<file path="config.mk">
export PLATFORM = ihp-sg13g2
export DESIGN_NAME = truth_table_scanner
export DESIGN_NICKNAME = d
export VERILOG_FILES = /design/src/rtl/truth_table_scanner.sv
export SDC_FILE = /design/constraint.sdc
export NUM_CORES = 1
export LEC_CHECK = 0
export BUFFER_PORTS_ARGS = -buffer_cell sg13g2_buf_4
export CORE_MARGIN = 20
export CORE_UTILIZATION = 30
export DETAILED_ROUTE_END_ITERATION = 6
export GPL_TIMING_DRIVEN = 0
export PLACE_DENSITY_LB_ADDON = 0.15
export RECOVER_POWER = 50
export SETUP_SLACK_MARGIN = 0.05
export SYNTH_ARGS = -nofsm -noshare
export SYNTH_HDL_FRONTEND = slang
export SYNTH_SLANG_ARGS = --single-unit
</file>
<file path="constraint.sdc">
create_clock -name clk -period 5.7 [get_ports clk]
set_input_delay 0.57 -clock clk [delete_from_list [all_inputs] [get_ports clk]]
set_output_delay 0.57 -clock clk [all_outputs]
set_load 0.005 [all_outputs]
</file>
<file path="src/rtl/truth_table_scanner.sv">
// Exhaustive tester for a 4-input combinational function block: steps vec through 0..15,
// samples f_in after SETTLE cycles per vector, and compares the table against EXPECTED.
module truth_table_scanner #(
  parameter logic [15:0] EXPECTED = 16'h0727,
  parameter logic [15:0] DC_MASK  = 16'h0000,
  parameter int          SETTLE   = 1
) (
  input  logic        clk,
  input  logic        rst,
  input  logic        start,
  input  logic        f_in,
  output logic [3:0]  vec,
  output logic        busy,
  output logic        done,
  output logic [15:0] tbl,
  output logic        pass,
  output logic [3:0]  fail_idx,
  output logic [4:0]  fail_cnt,
  output logic [1:0]  dbg_state
);

  // Handshake: start is a level request, accepted on a rising edge while IDLE (or on the
  // DONE exit edge); done is a one-cycle pulse with all result outputs valid in that cycle.

  typedef enum logic [1:0] {
    IDLE = 2'd0,
    SCAN = 2'd1,
    DONE = 2'd2
  } state_t;

  localparam logic [3:0] LAST_CNT = 4'(SETTLE - 1);

  state_t      state_q, state_d;
  logic [3:0]  vec_q, vec_d;
  logic [3:0]  cnt_q, cnt_d;
  logic [15:0] scan_q, scan_d;
  logic [15:0] tbl_q, tbl_d;
  logic        pass_q, pass_d;
  logic [3:0]  fail_idx_q, fail_idx_d;
  logic [4:0]  fail_cnt_q, fail_cnt_d;

  logic [15:0] tbl_sampled;
  logic [15:0] mismatch;
  logic [4:0]  m_cnt;
  logic [3:0]  m_idx;

  // Table as it will look once the current vector's sample is written in.
  always_comb begin
    tbl_sampled        = scan_q;
    tbl_sampled[vec_q] = f_in;
    mismatch           = (tbl_sampled ^ EXPECTED) & ~DC_MASK;
    m_cnt              = '0;
    m_idx              = '0;
    for (int i = 0; i < 16; i++) begin
      m_cnt = m_cnt + 5'(mismatch[i]);
    end
    for (int i = 15; i >= 0; i--) begin
      if (mismatch[i]) m_idx = 4'(i);
    end
  end

  always_comb begin
    state_d    = state_q;
    vec_d      = vec_q;
    cnt_d      = cnt_q;
    scan_d     = scan_q;
    tbl_d      = tbl_q;
    pass_d     = pass_q;
    fail_idx_d = fail_idx_q;
    fail_cnt_d = fail_cnt_q;
    case (state_q)
      IDLE: begin
        if (start) begin
          state_d = SCAN;
          vec_d   = '0;
          cnt_d   = '0;
          scan_d  = '0;
        end
      end
      SCAN: begin
        if (cnt_q == LAST_CNT) begin
          scan_d = tbl_sampled;
          vec_d  = vec_q + 4'd1;
          cnt_d  = '0;
          if (vec_q == 4'd15) begin
            state_d    = DONE;
            tbl_d      = tbl_sampled;
            pass_d     = (mismatch == 16'h0000);
            fail_cnt_d = m_cnt;
            fail_idx_d = m_idx;
          end
        end else begin
          cnt_d = cnt_q + 4'd1;
        end
      end
      DONE: begin
        // The DONE exit edge doubles as the IDLE acceptance edge, giving a
        // 16*SETTLE+1 start-to-start period when start is held high.
        state_d = IDLE;
        if (start) begin
          state_d = SCAN;
          vec_d   = '0;
          cnt_d   = '0;
          scan_d  = '0;
        end
      end
      default: state_d = IDLE;
    endcase
  end

  always_ff @(posedge clk or posedge rst) begin
    if (rst) begin
      state_q    <= IDLE;
      vec_q      <= '0;
      cnt_q      <= '0;
      scan_q     <= '0;
      tbl_q      <= '0;
      pass_q     <= 1'b0;
      fail_idx_q <= '0;
      fail_cnt_q <= '0;
    end else begin
      state_q    <= state_d;
      vec_q      <= vec_d;
      cnt_q      <= cnt_d;
      scan_q     <= scan_d;
      tbl_q      <= tbl_d;
      pass_q     <= pass_d;
      fail_idx_q <= fail_idx_d;
      fail_cnt_q <= fail_cnt_d;
    end
  end

  assign vec       = vec_q;
  assign busy      = (state_q == SCAN);
  assign done      = (state_q == DONE);
  assign tbl       = tbl_q;
  assign pass      = pass_q;
  assign fail_idx  = fail_idx_q;
  assign fail_cnt  = fail_cnt_q;
  assign dbg_state = state_q;

endmodule
</file>
==> results of run 1 <==
-- worst reg2reg max path, stage delays in order, from the launching register on --
cell	delay [ns]
dfrbpq_1	0.23
buf_16	0.10
buf_1	0.18
nor2b_2	0.23
nand3_1	0.14
a221oi_1	0.21
or3_2	0.16
nand3_1	0.08
a21o_1	0.16
xnor2_1	0.14
xnor2_1	0.27
xnor2_1	0.18
a221oi_1	0.33
nor3_1	0.12
nor4_1	0.15
-- layer usage --
metal	global-route usage (%)	up-vias	wire length, µm
Metal1	-	1556	-
Metal5	0	-	26
Metal4	0.123	2	331
Metal3	9.08	61	6020
Metal2	14.4	1365	7260
-- cell families (layout without fill, tap and decap cells) --
| family | after synthesis | in the layout | share of synthesized area, % |
|---|---|---|---|
| flops | 52 | 52 | 42.9 |
| mux | 8 | 8 | 2.54 |
| simple gates | 183 | 183 | 27.5 |
| compound gates | 97 | 97 | 15.9 |
| buf+inv | 33 | 107 | 6.75 |
| xor+xnor | 18 | 18 | 4.40 |
-- worst paths after layout --
| path | start | to | slack, ns | depth (start not counted) |
|---|---|---|---|---|
| max | f_in | fail_cnt[3]$_DFFE_PP0P_ | 2.70 | 14 |
| min | fail_cnt[0]$_DFFE_PP0P_ | fail_cnt[0]$_DFFE_PP0P_ | 0.28 | 2 |
| max reg2reg | vec[2]$_DFFE_PP0P_ | fail_cnt[3]$_DFFE_PP0P_ | 2.87 | 14 |
| min reg2reg | fail_cnt[0]$_DFFE_PP0P_ | fail_cnt[0]$_DFFE_PP0P_ | 0.28 | 2 |
| max in group asynchronous | rst | scan_q[7]$_DFFE_PP0P_ | 4.12 | 5 |
| min in group asynchronous | rst | scan_q[14]$_DFFE_PP0P_ | 0.96 | 3 |
-- metrics by stage --
stage	instances	hold WS, ns	area, µm²
floorplan	391	0.262	5940
global placement	427	0.279	6460
detailed placement	452	0.282	6640
CTS	465	0.290	6870
global route	465	0.310	6870
finish	465	0.281	6870
-- registers in the layout, indices dropped and copies added (netlist names) --
register   flops
tbl           16
pass           1
fail_idx       4
dbg_state      2
fail_cnt       5
cnt_q          4
scan_q        16
vec            4
-- cells in the final DEF (no fill, tap or decap), types with 3 or more instances in the layout --
cell           Yosys  routed
a21o_1             7       7
a21oi_1           33      33
a221oi_1           6       6
and2_1            14      14
and2_2             4       4
and3_1             3       3
buf_1             10      36
buf_16             3       3
buf_8              4      13
dfrbpq_1          52      52
dlygate4sd2_1      0      34
inv_1             14      18
mux2_1             5       6
nand2_1           38      38
nand2b_1           7       7
nand3_1           41      41
nand4_1            5       5
nor2_1            33      33
nor2b_1            3       3
nor2b_2            3       3
nor3_1             6       6
nor4_1             6       6
o21ai_1           49      49
or2_1              6       6
or3_1              4       4
xnor2_1           12      12
xor2_1             6       6
-- final cells by class --
class / instances / area [µm²]
fill: 1258 / 12200
multi-input combinational: 306 / 2990
sequential: 52 / 2550
timing repair buffer: 61 / 697
buffer: 18 / 318
clock buffer: 9 / 212
inverter: 15 / 83.5
clock inverter: 4 / 21.8
==> results.ini, run 1 <==
[synth]
yosysSeqAreaShare_pct=42.9
syn_inst=391
synth_area_leaders=dfrbpq_1, o21ai_1, nand3_1
synth-seq-cells=52
synth_top_cell_by_area=dfrbpq_1
mappedNetlistNets=395
synth.most_common_cell=dfrbpq_1
yosysWarnings=1
yosys-top-cells-count=dfrbpq_1, o21ai_1, nand3_1
yosysTopAreaCellShare_pct=42.9
avgSynthCellArea_um2=15.2
synthDistinctLibCells=37
syn_area_um2=5940
synth-main-ff-cell=dfrbpq_1

[sta]
rsz0062_at_grt=no
slew_headroom_pct=87.2
hold_viol=0
fin_crit_sh_pct=52.6
worst_slack_ns=2.70
report.final.slew_viol_count=0
setup_violations=0
finalSetupTns_ns=0
min_period_ns=3.00
tightest_slew_ns=0.321
fmax_mhz=333
drv_fanout=0
finClkSkew_ns=0.00470

[critical_path]
slowest_stage=a221oi_1
setup.worst_path.end_class=flip-flop
worst_setup_path_start_kind=input pin
crit_chain=buf_8 -> buf_1 -> buf_8 -> buf_1 -> nand3_1 -> and2_1 -> buf_1 -> xnor2_1 -> o21ai_1 -> xnor2_1 -> xnor2_1 -> a221oi_1 -> nor3_1 -> nor4_1
crit_buf_inv=5
crit_type=in -> reg
critical_path.max_stage_delay_ns=0.33
required_ns=5.74
worstPathArrival_ns=3.04
path_delay_family=XOR/XNOR gates
cp_max_fo=8

[die]
n_tap_cell=0
die_x_um=181
rows=36
die_y_um=181
core_area_um2=19100
dieArea_um2=32600
io_pins=38
initial_core_util_pct=31.1

[detailed_routing]
dr.first_iter.drc_count=129
routed_wl_mm=13.6
wire_per_inst_um=29.3
num_vias=2984
drc_errors=0
routed_via_density=6.42
ant_nets=0
dr.pass1.iters=4

[global_route]
overflow=0
grt_max_degree=9
antenna_found_initial=0
grt_pass1_vias=3131
grtUsageTotal_pct=5.74
grt_first_pass_wirelength_mm=21.1

[clock_tree]
holdBufCountCts=0
cts_max_path_buffers=2
cts_max_level=3
path_clk_slew_ns=0.03
clock-sinks=52
post-cts-setup-buffers=0
root_buffer=buf_8
postCtsResizedCells=0
cts_tree=built
clkLatencyLatePin_ns=0.18
numCtsBuffers=9

[placed_design]
dp_hpwl_mm=10.7
portBuffers=36
place_congestion=0.478
place_ws_ns=2.50

[final_layout]
utilization_pct=36.0
n_antenna_cell=0
area_delta_synth_final_pct=15.6
layout-drive-gt1-share_pct=7.74
nets=467

[flow_run]
maxCapViolCount=0

[hold_path]
hold_class=reg -> reg

[run_status]
status=complete, no violations

Power of run 1 is left out: the tool's default activity adds up to more than one toggle a clock period on the data nets, which glitch-free logic cannot reach.
==> run 2: changes to the inputs <==
clock period = 2.9 ns   (was 5.7 ns; I/O delays follow)
==> results.ini, run 2 (same netlist as run 1, synthesis figures left out) <==
[sta]
fmax_mhz=378
report.final.slew_viol_count=0  ; unchanged
hold_viol=0  ; unchanged
worst_slack_ns=0.257  ; -2.44 ns
slew_headroom_pct=88.3  ; +1.1 points
rsz0062_at_grt=no
fin_crit_sh_pct=91.1
drv_fanout=0  ; unchanged
finClkSkew_ns=0.00417  ; -0.000523 ns
finalSetupTns_ns=0  ; unchanged
finalHoldWorstSlack_ns=0.281  ; +0.000259 ns
tightest_slew_ns=0.294  ; -0.0267 ns
setup_violations=0  ; unchanged
min_period_ns=2.64

[final_layout]
area_delta_synth_final_pct=16.9
final_common_cell=dfrbpq_1
n_antenna_cell=0  ; unchanged
fillers=1258  ; unchanged
final_cell_mix=dfrbpq_1, o21ai_1, nand3_1, buf_1, nand2_1
layout-drive-gt1-share_pct=9.09  ; +1.3 points
multi_input_area_um2=3000  ; +0.30%
regArea_um2=2550  ; unchanged
nets=475  ; +1.7%
stdcell_area_um2=6940  ; +1.1%

[hold_path]
hold_class=reg -> reg

[die]
dieArea_um2=32600  ; unchanged
core_area_um2=19100  ; unchanged
die_x_um=181  ; unchanged
rows=36  ; unchanged
initial_core_util_pct=31.1  ; unchanged
n_tap_cell=0  ; unchanged
die_y_um=181  ; unchanged
io_pins=38  ; unchanged

[critical_path]
crit_type=reg -> reg
worstPathArrival_ns=2.71  ; -0.33 ns
cp_max_fo=8  ; unchanged
setup.worst_path.end_class=flip-flop
crit_path_frequent_cell=buf_1
crit_chain=buf_16 -> buf_1 -> nor2b_2 -> nand3_1 -> and2_1 -> buf_1 -> xnor2_1 -> o21ai_1 -> xnor2_1 -> buf_1 -> or3_1 -> nand4_1 -> nor4_1 -> a21o_1
critical_path.max_stage_delay_ns=0.26  ; -0.07 ns
required_ns=2.96  ; -2.78 ns
slowest_stage=o21ai_1
worst_setup_path_start_kind=flip-flop

[placed_design]
dp_hpwl_mm=10.7  ; unchanged
portBuffers=36  ; unchanged
place_congestion=0.478  ; unchanged
place_ws_ns=-0.0249  ; -2.52 ns
post_dp_cell_area_um2=6640  ; unchanged

[detailed_routing]
wire_per_inst_um=28.9  ; -1.3%
dr.pass1.iters=4  ; unchanged
drc_errors=0  ; unchanged
metal3_length_mm=6.07  ; +0.86%
num_vias=3010  ; +0.87%
metal2Wirelength_mm=7.19  ; -0.96%
ant_nets=0  ; unchanged
wl_metal4_um=431  ; +30%
routed_wl_mm=13.7  ; +0.40%
routed_via_density=6.36  ; -0.83%
dr.first_iter.drc_count=142  ; +10%

[clock_tree]
clock-sinks=52  ; unchanged
numCtsBuffers=9  ; unchanged
path_clk_slew_ns=0.03  ; about the same
cts_max_path_buffers=2  ; unchanged
root_buffer=buf_8
cts_tree=built
clkLatencyLatePin_ns=0.18  ; about the same
cts_max_level=3  ; unchanged

[global_route]
grt_first_pass_wirelength_mm=21.1  ; unchanged
grtUsageTotal_pct=5.74  ; unchanged
antenna_found_initial=0  ; unchanged
overflow=0  ; unchanged
grt_pass1_vias=3131  ; unchanged
grt_max_degree=9  ; unchanged

[flow_run]
maxCapViolCount=0  ; unchanged

[run_status]
status=complete, no violations

run 2: final cells by class:
cell class,instances,area share [%]
clock inverters,4,0.314
inverters,15,1.20
repair buffers,70,11.1
clock buffers,9,3.06
flip-flops and latches,52,36.7
plain buffers,17,4.47
multi-input cells,306,43.2
run 2: critical path: cells and delay by family, from the launching register on:
kind / cells / cell delay, ns
compound gates: 2 / 0.38
xor+xnor: 2 / 0.48
buf+inv: 4 / 0.56
flops: 1 / 0.24
simple gates: 6 / 0.86
run 2: worst paths after layout:
path	slack (ns)	from	depth (start not counted)	endpoint
min	0.28	fail_cnt[0]$_DFFE_PP0P_	2	fail_cnt[0]$_DFFE_PP0P_
max reg2reg	0.26	vec[3]$_DFFE_PP0P_	14	fail_cnt[4]$_DFFE_PP0P_
max in group asynchronous	1.60	rst	5	scan_q[7]$_DFFE_PP0P_
min in group asynchronous	0.69	rst	3	scan_q[14]$_DFFE_PP0P_
max	0.26	vec[3]$_DFFE_PP0P_	14	fail_cnt[4]$_DFFE_PP0P_
min reg2reg	0.28	fail_cnt[0]$_DFFE_PP0P_	2	fail_cnt[0]$_DFFE_PP0P_
run 2: timing repair:
item                       in CTS  in global routing
resized for setup               0                  2
setup buffers                   0                  9
setup endpoints to repair       0                  3
hold buffers                    0                  0
run 2: per-stage QoR:
step / util [%] / cells
2_1_floorplan: - / 391
3_3_place_gp: 33.9 / 427
3_5_place_dp: 34.8 / 452
4_1_cts: 36.0 / 465
5_1_grt: 36.4 / 473
6_report: 36.4 / 473
run 2: routing by layer:
| layer | GRT usage [%] | vias up | part of all wire, % |
|---|---|---|---|
| Metal1 | - | 1568 | - |
| Metal2 | 14.4 | 1376 | 52 |
| Metal3 | 9.08 | 66 | 44 |
| Metal4 | 0.123 | 0 | 3.1 |
| Metal5 | 0 | - | 0 |
Power of run 2 is left out for the same reason.
==> run 3: changes to the inputs <==
--- a/constraint.sdc
+++ b/constraint.sdc
@@ -3,2 +3,2 @@
 set_output_delay 0.29 -clock clk [all_outputs]
-set_load 0.005 [all_outputs]
+set_load 0.02 [all_outputs]
==> results.ini, run 3 (same netlist as run 1, synthesis figures left out) <==
[run_status]
status=complete, no violations

[final_layout]
area_delta_synth_final_pct=13.0
stdcell_count=473  ; unchanged
final_common_cell=buf_1
utilization_pct=35.2  ; -1.2 points
layout-drive-gt1-share_pct=9.09  ; unchanged
nets=475  ; unchanged
n_antenna_cell=0  ; unchanged
final_cell_mix=buf_1, dfrbpq_1, o21ai_1

[global_route]
grtUsageTotal_pct=5.74  ; unchanged
grt_use_metal3_pct=9.08  ; unchanged
grt_first_pass_wirelength_mm=21.1  ; unchanged
overflow=0  ; unchanged
busiest_layer=Metal2
grtUsagemetal2_pct=14.4  ; unchanged
antenna_found_initial=0  ; unchanged
grt_pass1_vias=3131  ; unchanged
grt_use_metal4_pct=0.123  ; unchanged
grt_max_degree=9  ; unchanged

[detailed_routing]
dr.pass1.iters=4  ; unchanged
ant_nets=0  ; unchanged
drc_errors=0  ; unchanged
dr.first_iter.drc_count=129  ; -9.2%
num_vias=3025  ; +0.50%
routed_wl_mm=13.6  ; -0.41%
wire_per_inst_um=28.8  ; -0.41%
routed_via_density=6.40  ; +0.50%

[placed_design]
dp_hpwl_mm=10.7  ; unchanged
place_congestion=0.478  ; unchanged
portBuffers=36  ; unchanged
dp.cells=452  ; unchanged

[critical_path]
slowest_stage=dfrbpq_1
reg2reg_slack_ns=0.27  ; about the same
r2r-end=fail_cnt[4]$_DFFE_PP0P_
worst_setup_path_start_kind=flip-flop
crit_path_frequent_cell=buf_1
critical_path.max_stage_delay_ns=0.23  ; -0.03 ns
cp_max_fo=8  ; unchanged
worstPathArrival_ns=2.69  ; -0.02 ns
crit_type=reg -> reg
rr_startpoint=vec[2]$_DFFE_PP0P_
required_ns=2.96  ; about the same
crit_chain=buf_16 -> buf_1 -> nor2b_2 -> buf_1 -> nand2_1 -> a221oi_1 -> or3_2 -> nand3_1 -> a21o_1 -> xnor2_1 -> xnor2_1 -> buf_1 -> or3_1 -> nand4_1 -> nor4_1 -> a21o_1
worstRegToRegCells=16  ; +2
setup.worst_path.end_class=flip-flop

[die]
core_area_um2=19100  ; unchanged
io_pins=38  ; unchanged
die_x_um=181  ; unchanged
rows=36  ; unchanged
dieArea_um2=32600  ; unchanged
die_y_um=181  ; unchanged
n_tap_cell=0  ; unchanged
initial_core_util_pct=31.1  ; unchanged

[clock_tree]
clock-sinks=52  ; unchanged
cts_tree=built
cts_max_path_buffers=2  ; unchanged
clkLatencyLatePin_ns=0.18  ; about the same
numCtsBuffers=9  ; unchanged
cts_max_level=3  ; unchanged
path_clk_slew_ns=0.03  ; about the same
root_buffer=buf_8

[sta]
setup_violations=0  ; unchanged
fmax_mhz=381  ; +0.57%
fin_crit_sh_pct=90.6  ; -0.51 points
slew_headroom_pct=88.1  ; -0.13 points
min_period_ns=2.63  ; -0.0149 ns
tightest_slew_ns=0.297  ; +0.00336 ns
finalSetupTns_ns=0  ; unchanged
hold_viol=0  ; unchanged
finClkSkew_ns=0.00389  ; -0.000288 ns
rsz0062_at_grt=no
drv_fanout=0  ; unchanged
report.final.slew_viol_count=0  ; unchanged

[hold_path]
min_to=fail_cnt[0]$_DFFE_PP0P_
hold_class=reg -> reg
hold_start=fail_cnt[0]$_DFFE_PP0P_
hold_depth=2  ; unchanged

[flow_run]
maxCapViolCount=0  ; unchanged

run 3: cell count changes in the layout (fill, tap and decap cells not counted):
cell / delta
buf_1: +32
dlygate4sd2_1: -32
run 3: how the worst max path moves through the flow:
| stage | start | endpoint | slack [ns] | cells after the start |
|---|---|---|---|---|
| 3_3_place_gp | vec[1]$_DFFE_PP0P_ | fail_cnt[3]$_DFFE_PP0P_ | 0.33 | 12 |
| 2_1_floorplan | vec[2]$_DFFE_PP0P_ | fail_cnt[3]$_DFFE_PP0P_ | 0.64 | 13 |
| 6_report | vec[2]$_DFFE_PP0P_ | fail_cnt[4]$_DFFE_PP0P_ | 0.27 | 16 |
| 3_5_place_dp | f_in | fail_cnt[3]$_DFFE_PP0P_ | -0.02 | 14 |
| 5_1_grt | vec[2]$_DFFE_PP0P_ | fail_cnt[3]$_DFFE_PP0P_ | 0.08 | 15 |
| 4_1_cts | vec[2]$_DFFE_PP0P_ | fail_cnt[3]$_DFFE_PP0P_ | 0.08 | 14 |
run 3: final cells by class:
| cell class | count | area [µm²] |
|---|---|---|
| inverter | 15 | 83.5 |
| clock inverter | 4 | 21.8 |
| timing repair buffer | 70 | 535 |
| buffer | 17 | 310 |
| sequential | 52 | 2550 |
| clock buffer | 9 | 212 |
| multi-input combinational | 306 | 3000 |
| fill | 1284 | 12400 |
run 3: metrics by stage:
| stage | setup slack [ns] | area (µm²) | hold slack (ns) |
|---|---|---|---|
| detailed placement | -0.0249 | 6640 | 0.282 |
| CTS | 0.0776 | 6870 | 0.290 |
| floorplan | 0.641 | 5940 | 0.262 |
| global placement | 0.335 | 6460 | 0.279 |
| finish | 0.272 | 6710 | 0.284 |
| global route | 0.0812 | 6710 | 0.310 |
run 3: what timing repair did:
action                                 4_1_cts  5_1_grt
setup buffers                                0        9
hold buffers                                 0        0
gates resized for setup                      0        2
setup endpoints to repair                    0        3
endpoints found under the hold margin        0        0
run 3: routing by layer:
metal / part of all wire [%] / routed length (µm)
Metal2: 53 / 7170
Metal3: 45 / 6100
Metal4: 2.7 / 363
Metal5: 0 / 0
run 3: critical path, delay by kind of cell (launching register included):
kind	cells	cell delay [ns]
buffers and inverters	4	0.55
DFF	1	0.23
xor gates and xnor gates	2	0.36
AOI/OAI and AO/OA	3	0.47
and+or+nand+nor	7	0.90
Power of run 3 is left out for the same reason.
